$ cat src/rtl/dcache_data_write_unit.sv
// Data-array write sink: buffers merged write requests in a small FIFO and drains them
// into the shared single-port SRAM, yielding to reads with a bounded starvation window.
module dcache_data_write_unit #(
    parameter int DEPTH     = 4,
    parameter int MAX_STALL = 8
) (
    input  logic        clock,
    input  logic        reset,
    output logic        io_in_ready,
    input  logic        io_in_valid,
    input  logic [31:0] io_in_bits_data,
    input  logic [5:0]  io_in_bits_set,
    input  logic [1:0]  io_in_bits_blockSelOH,
    input  logic [3:0]  io_in_bits_way,
    input  logic [3:0]  io_in_bits_mask,
    input  logic        io_rd_valid,
    input  logic [5:0]  io_rd_set,
    input  logic [1:0]  io_rd_blockSelOH,
    output logic        io_rd_ready,
    output logic        io_rd_conflict,
    output logic        io_sram_wen,
    output logic [6:0]  io_sram_addr,
    output logic [3:0]  io_sram_way,
    output logic [31:0] io_sram_wdata,
    output logic [3:0]  io_sram_wmask,
    output logic        io_empty,
    output logic        io_err
);
    localparam int PW = (DEPTH > 1) ? $clog2(DEPTH) : 1;
    localparam int CW = PW + 1;
    localparam int SW = $clog2(MAX_STALL + 1);

    logic [31:0] data_mem [DEPTH];
    logic [5:0]  set_mem  [DEPTH];
    logic [1:0]  blk_mem  [DEPTH];
    logic [3:0]  way_mem  [DEPTH];
    logic [3:0]  mask_mem [DEPTH];

    logic [DEPTH-1:0] vld_q, vld_d;
    logic [PW-1:0]    rd_ptr_q, rd_ptr_d, wr_ptr_q, wr_ptr_d;
    logic [CW-1:0]    count_q, count_d;
    logic [SW-1:0]    stall_q, stall_d;
    logic             err_q, err_d;

    logic        head_valid, force_wr, enq, write_fire;
    logic        head_oh, head_way_ok, head_mask_ok;
    logic [31:0] head_data;
    logic [5:0]  head_set;
    logic [1:0]  head_blk;
    logic [3:0]  head_way, head_mask;
    logic [DEPTH-1:0] hit;

    assign head_data = data_mem[rd_ptr_q];
    assign head_set  = set_mem[rd_ptr_q];
    assign head_blk  = blk_mem[rd_ptr_q];
    assign head_way  = way_mem[rd_ptr_q];
    assign head_mask = mask_mem[rd_ptr_q];

    assign head_valid   = (count_q != '0);
    assign force_wr     = (stall_q == SW'(MAX_STALL));
    assign io_in_ready  = (count_q != CW'(DEPTH));
    assign enq          = io_in_valid & io_in_ready;
    assign write_fire   = head_valid & (~io_rd_valid | force_wr);
    assign head_oh      = (head_blk == 2'b01) | (head_blk == 2'b10);
    assign head_way_ok  = |head_way;
    assign head_mask_ok = |head_mask;

    // Write strobe is suppressed in the reset cycle so discarded entries never reach the array.
    assign io_sram_wen   = reset & write_fire & head_oh & head_way_ok & head_mask_ok;
    assign io_sram_addr  = head_valid ? {head_set, head_blk[1]} : '0;
    assign io_sram_way   = head_valid ? head_way  : '0;
    assign io_sram_wdata = head_valid ? head_data : '0;
    assign io_sram_wmask = head_valid ? head_mask : '0;
    assign io_empty      = ~head_valid;
    assign io_err        = err_q;
    assign io_rd_ready   = ~force_wr;

    // The head still counts as a conflict even while it is being written this cycle.
    for (genvar gi = 0; gi < DEPTH; gi++) begin : g_hit
        assign hit[gi] = vld_q[gi] & (set_mem[gi] == io_rd_set)
                       & (|(blk_mem[gi] & io_rd_blockSelOH));
    end
    assign io_rd_conflict = io_rd_valid & (|hit);

    always_comb begin
        vld_d    = vld_q;
        rd_ptr_d = rd_ptr_q;
        wr_ptr_d = wr_ptr_q;
        count_d  = count_q;
        stall_d  = stall_q;
        err_d    = write_fire & (~head_oh | ~head_way_ok);
        if (write_fire) begin
            vld_d[rd_ptr_q] = 1'b0;
            rd_ptr_d        = rd_ptr_q + PW'(1);
        end
        if (enq) begin
            vld_d[wr_ptr_q] = 1'b1;
            wr_ptr_d        = wr_ptr_q + PW'(1);
        end
        case ({enq, write_fire})
            2'b10:   count_d = count_q + CW'(1);
            2'b01:   count_d = count_q - CW'(1);
            default: count_d = count_q;
        endcase
        if (write_fire | ~head_valid) begin
            stall_d = '0;
        end else if (io_rd_valid & ~force_wr) begin
            stall_d = stall_q + SW'(1);
        end
    end

    always_ff @(posedge clock) begin
        if (!reset) begin
            vld_q    <= '0;
            rd_ptr_q <= '0;
            wr_ptr_q <= '0;
            count_q  <= '0;
            stall_q  <= '0;
            err_q    <= 1'b0;
        end else begin
            vld_q    <= vld_d;
            rd_ptr_q <= rd_ptr_d;
            wr_ptr_q <= wr_ptr_d;
            count_q  <= count_d;
            stall_q  <= stall_d;
            err_q    <= err_d;
        end
    end

    // Payload storage carries no reset; entry validity lives in vld_q.
    always_ff @(posedge clock) begin
        if (enq) begin
            data_mem[wr_ptr_q] <= io_in_bits_data;
            set_mem[wr_ptr_q]  <= io_in_bits_set;
            blk_mem[wr_ptr_q]  <= io_in_bits_blockSelOH;
            way_mem[wr_ptr_q]  <= io_in_bits_way;
            mask_mem[wr_ptr_q] <= io_in_bits_mask;
        end
    end
endmodule

$ cat config.mk
export PLATFORM = ihp-sg13g2
export DESIGN_NAME = dcache_data_write_unit
export DESIGN_NICKNAME = d
export VERILOG_FILES = /design/src/rtl/dcache_data_write_unit.sv
export SDC_FILE = /design/constraint.sdc
export NUM_CORES = 1
export LEC_CHECK = 0
export BUFFER_PORTS_ARGS = -buffer_cell sg13g2_buf_2
export CORE_UTILIZATION = 50
export CTS_CLUSTER_SIZE = 7
export DETAILED_ROUTE_END_ITERATION = 12
export GPL_TIMING_DRIVEN = 0
export PLACE_DENSITY = 0.75
export SYNTH_ARGS = -nofsm -noshare
export SYNTH_HDL_FRONTEND = slang
export SYNTH_SLANG_ARGS = --single-unit
$ cat constraint.sdc
create_clock -name clock -period 1.2 [get_ports clock]
set_clock_uncertainty 0.2 [all_clocks]
set_input_delay 0.06 -clock clock [delete_from_list [all_inputs] [get_ports clock]]
set_output_delay 0.06 -clock clock [all_outputs]
set_load 0.1 [all_outputs]
$ cat ihp-sg13g2_excerpts/config.mk
# Excerpt of ihp-sg13g2/config.mk
# The design's config.mk overrides what is set with ?=.
export DONT_USE_CELLS += \
sg13g2_lgcp_1 \
sg13g2_sighold \
sg13g2_slgcp_1 \
sg13g2_dfrbp_2
export IO_PLACER_V ?= Metal2
export IO_PLACER_H ?= Metal3
export MIN_ROUTING_LAYER    ?= Metal2
export MAX_ROUTING_LAYER    ?= Metal5
$ cat ihp-sg13g2_excerpts/tech.lef
# Excerpt of ihp-sg13g2/lef/sg13g2_tech.lef
LAYER Metal2
  TYPE ROUTING ;
  DIRECTION VERTICAL ;
  PITCH 0.48 ;
  WIDTH 0.20 ;
END Metal2
LAYER Metal3
  TYPE ROUTING ;
  DIRECTION HORIZONTAL ;
  PITCH 0.42 ;
  WIDTH 0.20 ;
END Metal3
LAYER Metal4
  TYPE ROUTING ;
  DIRECTION VERTICAL ;
  PITCH 0.48 ;
  WIDTH 0.20 ;
END Metal4
LAYER Metal5
  TYPE ROUTING ;
  DIRECTION HORIZONTAL ;
  PITCH 0.42 ;
  WIDTH 0.20 ;
END Metal5
# Excerpt of ihp-sg13g2/lef/sg13g2_stdcell.lef
SITE CoreSite
  CLASS CORE ;
  SIZE 0.48 BY 3.78 ;
END CoreSite
$ cat ihp-sg13g2_excerpts/setRC.tcl
# Excerpt of ihp-sg13g2/setRC.tcl
# kohm/um and pF/um, for estimates until the routed wires are extracted.
set_layer_rc -layer Metal2 -resistance 2.53519E-03 -capacitance 1.69121E-04
set_layer_rc -layer Metal3 -resistance 1.54329E-03 -capacitance 1.82832E-04
set_layer_rc -layer Metal4 -resistance 6.31424E-04 -capacitance 1.66454E-04
set_layer_rc -layer Metal5 -resistance 6.84051E-04 -capacitance 8.57431E-05
set_wire_rc -signal -resistance 2.07259E-03 -capacitance 1.73072E-04
set_wire_rc -clock -resistance 2.48603E-03 -capacitance 1.44812E-04
$ cat ihp-sg13g2_excerpts/cells.lib
/* Excerpt of the cell library that the flow read, with its values unchanged. It holds, for a
   selection of cell families, the type with the most instances after synthesis. Some cells of the
   worst setup path after synthesis are included. Some of that path's arcs have their delay table,
   with only the index points near the path's slews and loads. Of an arc's conditions, only those
   that set its delay on the path are kept. Everything else is left out. */
/* ihp-sg13g2/lib/sg13g2_stdcell_typ_1p20V_25C.lib */
library (sg13g2_stdcell_typ_1p20V_25C) {
  delay_model : table_lookup;
  capacitive_load_unit (1,pf);
  leakage_power_unit : "1pW";
  time_unit : "1ns";
  voltage_unit : "1V";
  nom_temperature : 25;
  nom_voltage : 1.2;
  operating_conditions (sg13g2_stdcell_typ_1p20V_25C) {
    process : 1;
    temperature : 25;
    voltage : 1.2;
  }
  lu_table_template (TIMING_DELAY_7x7ds1) {
    variable_1 : input_net_transition;
    variable_2 : total_output_net_capacitance;
  }
  cell (sg13g2_buf_2) {
    area : 9.072;
    pin (X) {
      direction : "output";
      function : "A";
      max_capacitance : 0.6;
      timing () {
        related_pin : "A";
        timing_sense : positive_unate;
        timing_type : combinational;
        cell_rise (TIMING_DELAY_7x7ds1) {
          index_1 ("0.0186, 0.0966");
          index_2 ("0.001, 0.0468");
          values ( \
            "0.0560683, 0.126202", \
            "0.0935084, 0.164723" \
          );
        }
      }
    }
    pin (A) {
      direction : "input";
      capacitance : 0.00261926;
      rise_capacitance : 0.002663;
      fall_capacitance : 0.00257552;
    }
  }
  cell (sg13g2_dfrbpq_1) {
    area : 48.9888;
    cell_leakage_power : 510.516;
    pin (Q) {
      direction : "output";
      function : "IQ";
      max_capacitance : 0.3;
      timing () {
        related_pin : "CLK";
        timing_sense : non_unate;
        timing_type : rising_edge;
        cell_rise (TIMING_DELAY_7x7ds1) {
          index_1 ("0.0186, 0.0966");
          index_2 ("0.001, 0.0234");
          values ( \
            "0.156312, 0.221556", \
            "0.193883, 0.259702" \
          );
        }
      }
    }
    pin (CLK) {
      direction : "input";
      capacitance : 0.00276968;
      rise_capacitance : 0.00296935;
      fall_capacitance : 0.00253673;
    }
    pin (D) {
      direction : "input";
      capacitance : 0.00141962;
      rise_capacitance : 0.00140953;
      fall_capacitance : 0.00142972;
    }
    pin (RESET_B) {
      direction : "input";
      capacitance : 0.00508666;
      rise_capacitance : 0.00509659;
      fall_capacitance : 0.00507838;
    }
    ff (IQ,IQN) {
      clear : "RESET_B'";
      clocked_on : "CLK";
      next_state : "D";
    }
  }
  cell (sg13g2_mux2_1) {
    area : 18.144;
    cell_leakage_power : 246.339;
    pin (X) {
      direction : "output";
      function : "(!S*A0)+(S*A1)";
      max_capacitance : 0.3;
    }
    pin (A0) {
      direction : "input";
      capacitance : 0.00278055;
      rise_capacitance : 0.00282301;
      fall_capacitance : 0.00273808;
    }
    pin (A1) {
      direction : "input";
      capacitance : 0.00288461;
      rise_capacitance : 0.0029269;
      fall_capacitance : 0.00284232;
    }
    pin (S) {
      direction : "input";
      capacitance : 0.00505031;
      rise_capacitance : 0.00509659;
      fall_capacitance : 0.00500403;
    }
  }
  cell (sg13g2_mux4_1) {
    area : 38.1024;
    pin (X) {
      direction : "output";
      function : "(A0*(!S0*!S1))+(A1*(S0*!S1))+(A2*(!S0*S1))+(A3*(S0*S1))";
      max_capacitance : 0.3;
      timing () {
        related_pin : "S0";
        timing_sense : negative_unate;
        timing_type : combinational;
        when : "(A2 * !A3 * S1)";
        cell_fall (TIMING_DELAY_7x7ds1) {
          index_1 ("0.0186, 0.0966");
          index_2 ("0.001, 0.0234, 0.039");
          values ( \
            "0.194835, 0.275779, 0.316005", \
            "0.234428, 0.315231, 0.355565" \
          );
        }
      }
    }
    pin (A0) {
      direction : "input";
      capacitance : 0.0027824;
      rise_capacitance : 0.00282588;
      fall_capacitance : 0.00273892;
    }
    pin (A1) {
      direction : "input";
      capacitance : 0.00275974;
      rise_capacitance : 0.00280055;
      fall_capacitance : 0.00271894;
    }
    pin (A2) {
      direction : "input";
      capacitance : 0.00278105;
      rise_capacitance : 0.0028228;
      fall_capacitance : 0.0027393;
    }
    pin (A3) {
      direction : "input";
      capacitance : 0.00284281;
      rise_capacitance : 0.00288339;
      fall_capacitance : 0.00280222;
    }
    pin (S0) {
      direction : "input";
      capacitance : 0.00824878;
      rise_capacitance : 0.00983066;
      fall_capacitance : 0.0066669;
    }
    pin (S1) {
      direction : "input";
      capacitance : 0.00501805;
      rise_capacitance : 0.0050733;
      fall_capacitance : 0.0049628;
    }
  }
  cell (sg13g2_nor2b_1) {
    area : 9.072;
    cell_leakage_power : 130.258;
    pin (Y) {
      direction : "output";
      function : "!(A+!B_N)";
      max_capacitance : 0.3;
    }
    pin (A) {
      direction : "input";
      capacitance : 0.00292348;
      rise_capacitance : 0.00299738;
      fall_capacitance : 0.00284958;
    }
    pin (B_N) {
      direction : "input";
      capacitance : 0.00226593;
      rise_capacitance : 0.00229613;
      fall_capacitance : 0.00223574;
    }
  }
  cell (sg13g2_nor4_1) {
    area : 10.8864;
    pin (Y) {
      direction : "output";
      function : "!(A+B+C+D)";
      max_capacitance : 0.3;
      timing () {
        related_pin : "A";
        timing_sense : negative_unate;
        timing_type : combinational;
        cell_rise (TIMING_DELAY_7x7ds1) {
          index_1 ("0.0186, 0.0966");
          index_2 ("0.0648, 0.108");
          values ( \
            "0.868755, 1.37557", \
            "0.895954, 1.40331" \
          );
        }
      }
    }
    pin (A) {
      direction : "input";
      capacitance : 0.00298675;
      rise_capacitance : 0.0029524;
      fall_capacitance : 0.00302109;
    }
    pin (B) {
      direction : "input";
      capacitance : 0.003003;
      rise_capacitance : 0.00299387;
      fall_capacitance : 0.00301212;
    }
    pin (C) {
      direction : "input";
      capacitance : 0.00297233;
      rise_capacitance : 0.00298617;
      fall_capacitance : 0.00295848;
    }
    pin (D) {
      direction : "input";
      capacitance : 0.00283259;
      rise_capacitance : 0.00292446;
      fall_capacitance : 0.00274073;
    }
  }
  cell (sg13g2_xnor2_1) {
    area : 14.5152;
    pin (Y) {
      direction : "output";
      function : "!(A^B)";
      max_capacitance : 0.3;
      timing () {
        related_pin : "A";
        timing_sense : positive_unate;
        timing_type : combinational;
        when : "B";
        cell_fall (TIMING_DELAY_7x7ds1) {
          index_1 ("0.0186, 0.0966");
          index_2 ("0.001, 0.0234");
          values ( \
            "0.071193, 0.16795", \
            "0.106734, 0.203694" \
          );
        }
      }
    }
    pin (A) {
      direction : "input";
      capacitance : 0.00562179;
      rise_capacitance : 0.00565498;
      fall_capacitance : 0.0055886;
    }
    pin (B) {
      direction : "input";
      capacitance : 0.00508831;
      rise_capacitance : 0.00510961;
      fall_capacitance : 0.00506701;
    }
  }
}
# ---- Word level (Yosys, flattened, before mapping)
# Memories as Yosys holds them, arrays and structs flattened. A register that Yosys moved wholly into a read port is not among the register bits.
# Cells that the tools add are included.
dict set report word_totals {
  regBits 16
  ram_bits 192
  in_bits 60
  elab_cells 99
  memories 5
}
# name depth width read_ports rd_clocked_by_memory_dff write_ports line_no
set memory_table {}
lappend memory_table {data_mem 4 32 1 1 1 33} ;# logic [31:0] data_mem [DEPTH];
lappend memory_table {set_mem 4 6 5 1 1 34} ;# logic [5:0] set_mem [DEPTH];
lappend memory_table {mask_mem 4 4 1 1 1 37} ;# logic [3:0] mask_mem [DEPTH];
lappend memory_table {way_mem 4 4 1 1 1 36} ;# logic [3:0] way_mem [DEPTH];
lappend memory_table {blk_mem 4 2 5 1 1 35} ;# logic [1:0] blk_mem [DEPTH];
dict set report classes {
  addsub 5
  n_lt_le_gt_ge 4
  eq_ne 10
  muxes 23
  n_bitwise 34
  n_reduce_logical 12
}
# operator count
set op_table {}
lappend op_table {{$mux W32} 1}
lappend op_table {{$eq A6 B6 Y1} 4}
lappend op_table {{$mux W2} 10}
lappend op_table {{$and A1 B1 Y1} 17}
lappend op_table {{$mux W4} 4}
lappend op_table {{$reduce_or A4 Y1} 3}
lappend op_table {{$reduce_or A2 Y1} 5}
lappend op_table {{$and A2 B2 Y2} 4}
lappend op_table {{$mux W7} 1}
lappend op_table {{$lt A2 B3 Y1 const B} 2}
lappend op_table {{$not A1 Y1} 6}
lappend op_table {{$pmux W3 S2} 1}
lappend op_table {{$add A2 B1 Y2 const B} 2}
lappend op_table {{$add A4 B1 Y4 const B} 1}
lappend op_table {{$and A4 B4 Y4} 1}
lappend op_table {{$demux W1 S2} 2}
lappend op_table {{$eq A2 B1 Y1 const B} 2}
lappend op_table {{$eq A2 B2 Y1 const B} 2}
lappend op_table {{$eq A4 B4 Y1 const B} 1}
lappend op_table {{$ge A2 B1 Y1 const B} 2}
lappend op_table {{$mux W1} 4}
lappend op_table {{$not A4 Y4} 1}
lappend op_table {{$or A1 B1 Y1} 4}
lappend op_table {{$or A4 B4 Y4} 1}
lappend op_table {{other kinds (6)} 7}

# ---- Depth between registers and ports, before layout
dict set report logic_depth {
  depth_word 9
  depth_mapped 8
}

# ---- Worst setup path after synthesis
# No wires, ideal clock.
dict set report synth_path {
  path_kind {register -> output}
  start {reg (tool-made name)}
  end {out io_sram_wen}
  t_arrival_ns 1.999
  t_required_ns 0.940
  slack_ns -1.059
  path_stages_with_launch 6
  path_cell_list {dfrbpq_1 > buf_2 > buf_8 > mux4_1 > xnor2_1 > nor4_1}
}
# item line_no
set synth_rtl {}
lappend synth_rtl {{end, declared} 21} ;# output logic io_sram_wen,

# ---- Use of the excerpt's cells after synthesis
# lib_cell count total_area_um2
set synth_cell_usage {}
lappend synth_cell_usage {dfrbpq_1 210 10287.6}
lappend synth_cell_usage {mux2_1 192 3483.6}
lappend synth_cell_usage {nor2b_1 49 444.5}
lappend synth_cell_usage {mux4_1 48 1828.9}
lappend synth_cell_usage {xnor2_1 13 188.7}
lappend synth_cell_usage {buf_2 11 99.8}
lappend synth_cell_usage {nor4_1 9 98.0}
lappend synth_cell_usage {{other types (24)} 125 1714.4}
lappend synth_cell_usage {{all cells} 657 18145.6}

# ---- Slew, load and delay along the worst setup path after synthesis
# No wires, ideal clock.
dict set report synth_path_start {
  path_kind {register -> output}
  launch_clk_at_ns 0.0000
}
# lib_cell arc edge_in_out in_slew_ns load_cap_pF cell_delay_ns
set synth_arcs {}
lappend synth_arcs {dfrbpq_1 {CLK to Q} {rise to rise} 0.0000 0.0027 0.1522}
lappend synth_arcs {buf_2 {A to X} {rise to rise} 0.0235 0.0224 0.0912}
lappend synth_arcs {buf_8 {A to X} {rise to rise} 0.0567 0.0923 0.1104}
lappend synth_arcs {mux4_1 {S0 to X} {rise to fall} 0.0597 0.0078 0.2403}
lappend synth_arcs {xnor2_1 {A to Y} {fall to fall} 0.0533 0.0061 0.1090}
lappend synth_arcs {nor4_1 {A to Y} {fall to rise} 0.0586 0.1000 1.2959}
dict set report synth_path_end {
  t_arrival_ns 1.9990
  t_required_ns 0.9400
  slack_ns -1.0590
}

==> summary.md <==
| Metric | Value |
|---|---|
| Post-synth top area cell | dfrbpq_1 |
| Wire length on Metal4 | 953 µm |
| Num rows | 50 |
| Clk Latency, worst-skew pair | 0.29 ns |
| Crit end category | output port |
| Total Die Area | 50,900 µm² |
| Mapped Area | 18,100 µm² |
| Max-cap violations | 0 |
| Slowest CP cell | mux4_1 |
| Share of layout cells above drive strength 1 | 0.317 |
| I/O Buffers | 111 |
| Drt drc | 0 |
| Htree depth | 3 |
| Final WL | 38,400 µm |
| Final worst-path cycle share | 1.42 |
| Post-route antenna net violation count | 0 |
| Core area | 35,900 µm² |
| Distinct cells, synth | 31 |
| P_leak | 0.852 µW |
| Worst hold path depth | 7 |
| Most common cell after layout, fill and taps aside | tiehi |
| Critical Path AT | 1.44 ns |
| Final Cell Area | 28,100 µm² |
| Highest Clock Rate | 0.589 GHz |
| Crit path launch type | register |
| Root Driver | buf_8 |
| Metal3 Wirelength | 15,600 µm |
| CP max FO | 6 |
| Total power | 28,700 µW |
| Max IR drop VDD | 14.2 mV |
| Pre-CTS WS | -1.07 ns |
| Setup ws final | -0.499 ns |
| Tapcells | 0 |
| RePlAce Congestion | 0.500 |
| Final nets | 1,250 |
| CP required | 0.94 ns |
| Crit-path cells | buf_16 > buf_16 > buf_1 > mux4_1 > nor4_2 > nor4_2 > buf_8 |
| Area contributors post-synth | dfrbpq_1, mux2_1, mux4_1 |
| Worst-path clk slew | 0.02 ns |
| Sum Neg Setup Slack | -72.25 ns |
| Die H | 226 µm |
| GR Overflow Total | 0 |
| Violated checks | setup timing |
| Ports | 113 |
| Cells after Synth | 657 |
| Worst Hold Class | primary input to register |
| Pwr/cell area | 1020 nW/µm² |
| Pre-Repair DR Iteration Count | 4 |
| Synth Warn # | 1 |
| Mean Syn Cell Area | 27.6 µm² |
| Outcome | complete, but fails checks |
| Yosys top cell area share | 0.567 |
| CTS tree | done |
| First-pass GRT wire length | 54,000 µm |
| Flops & latches, synth | 210 |
| Max-fanout violation count | 0 |
| Wire length on Metal2 | 21,800 µm |
| CTS Buffer Depth | 3 |
| Starting Density | 0.505 |
| Antenna Cells | 0 |
| Area Growth Syn to Fin | 54.8% |
| Final Max Tran Viols | 0 |
| Placed Area | 21,300 µm² |
| # setup viols final | 252 |
| Antenna violations before repair | 0 |
| Most frequent cells in the layout | tiehi, mux2_1, dfrbpq_1 |
| Tightest Pin Transition | 0.269 ns |
| Slew HR | 0.893 |
| DR WL/cell | 32.3 µm |
| Reg2reg path depth | 12 |
| Worst path top cell family by delay | buffers and inverters |
| Min Tclk post-route | 1.70 ns |
| Hold WS | 0.0336 ns |
| Total CTS buffers | 39 |
| Chip Width | 226 µm |
| Fin. Hold Viols | 0 |
| Clk sink count | 210 |
| Vias in the first global route | 7,171 |
| Largest net degree at the start of global routing | 9 |
| Final HPWL DP | 24,900 µm |
| Sequential area share after synthesis | 0.567 |
| WP depth | 7 |
| Buf+Inv Stages, Crit Path | 4 |
| WS Path Type | register to output port |
| Iter 0 DRT Violations | 461 |
| All-Layer GR Usage | 0.0933 |
| Vias per cell | 5.65 |
| RSZ-0062 raised after global routing | true |
| Detailed-route via count | 6,718 |
| Max stage delay on crit path | 0.29 ns |
## timing repair
item	CTS	global route
gates resized for setup	311	116
setup endpoints to repair	254	262
setup buffers	64	54
hold buffers	51	0
pin swaps	16	27
gates cloned	0	0
hold endpoints to repair	202	0
## synthesized netlist by cell type, drive strengths merged
library cell / instances
nor3: 2
nand2: 8
nor2b: 49
xnor2: 13
inv: 9
mux4: 48
nand2b: 1
nor4: 9
a21o: 3
o21ai: 6
a21oi: 9
dfrbpq: 210
tiehi: 1
buf: 45
mux2: 192
nor2: 12
and4: 2
nand3b: 1
a221oi: 1
xor2: 20
a22oi: 6
nand4: 1
or2: 1
nand3: 8
## final timing paths
| check | from | endpoint | slack [ns] |
|---|---|---|---|
| hold / removal | io_in_valid | count_q[0] | 0.03 |
| hold reg to reg | data_mem[3][24] | data_mem[3][24] | 0.11 |
| setup / recovery | register | io_sram_wen | -0.50 |
| setup reg to reg | count_q[0] | data_mem[2][15] | -0.42 |
## metrics by stage
stage,instances,util
after floorplan,866,-
after CTS,1165,0.750
after global routing,1190,0.782
after global placement,977,0.586
after detailed placement,1013,0.594
final,1190,0.782
## flip-flops by register name, summed over array words and instances (netlist names), named ones only
| register | count |
|---|---|
| data_mem | 128 |
| set_mem | 24 |
| vld_q | 4 |
| blk_mem | 8 |
| io_err | 1 |
| stall_q | 4 |
| way_mem | 16 |
| count_q | 3 |
| rd_ptr_q | 2 |
| mask_mem | 16 |
| wr_ptr_q | 2 |
## area by class of cell
type / instances / area, µm²
Buffer: 31 / 963
Timing Repair Buffer: 297 / 6300
Tie cell: 210 / 1520
Inverter: 9 / 54.4
Clock buffer: 41 / 1660
Fill cell: 1130 / 7830
Multi-Input combinational cell: 392 / 7260
Sequential cell: 210 / 10300
## power breakdown
part / internal (µW) / switching, µW
Sequential: 12200 / 802
Combinational: 5010 / 4130
Clock: 4410 / 2170
Total: 21600 / 7110
## cell families after synthesis
kind of cell / count (synthesis) / share of synthesized area
muxes: 240 / 0.293
DFF: 210 / 0.567
and+or+nand+nor: 94 / 0.0476
buffers and inverters: 54 / 0.0516
xor gates and xnor gates: 33 / 0.0264
AOI/OAI and AO/OA: 25 / 0.0143
other: 1 / 0.000400
## metal layers
| layer | vias up | share of wire | track usage |
|---|---|---|---|
| Metal1 | 3485 | - | - |
| Metal2 | 3081 | 0.57 | 0.240 |
| Metal3 | 150 | 0.41 | 0.143 |
| Metal4 | 2 | 0.025 | 0.000689 |
| Metal5 | - | 0.00013 | 0 |
## worst reg2reg max path: stages, from the launching register on
cell,delay (ns)
dfrbpq_2,0.19
nor2_2,0.05
buf_2,0.08
a21oi_2,0.09
buf_1,0.11
buf_1,0.08
nand3b_1,0.12
buf_8,0.12
buf_16,0.08
buf_16,0.07
buf_16,0.07
buf_16,0.08
mux2_1,0.14
No activity file was read; power rests on OpenSTA's default activity.
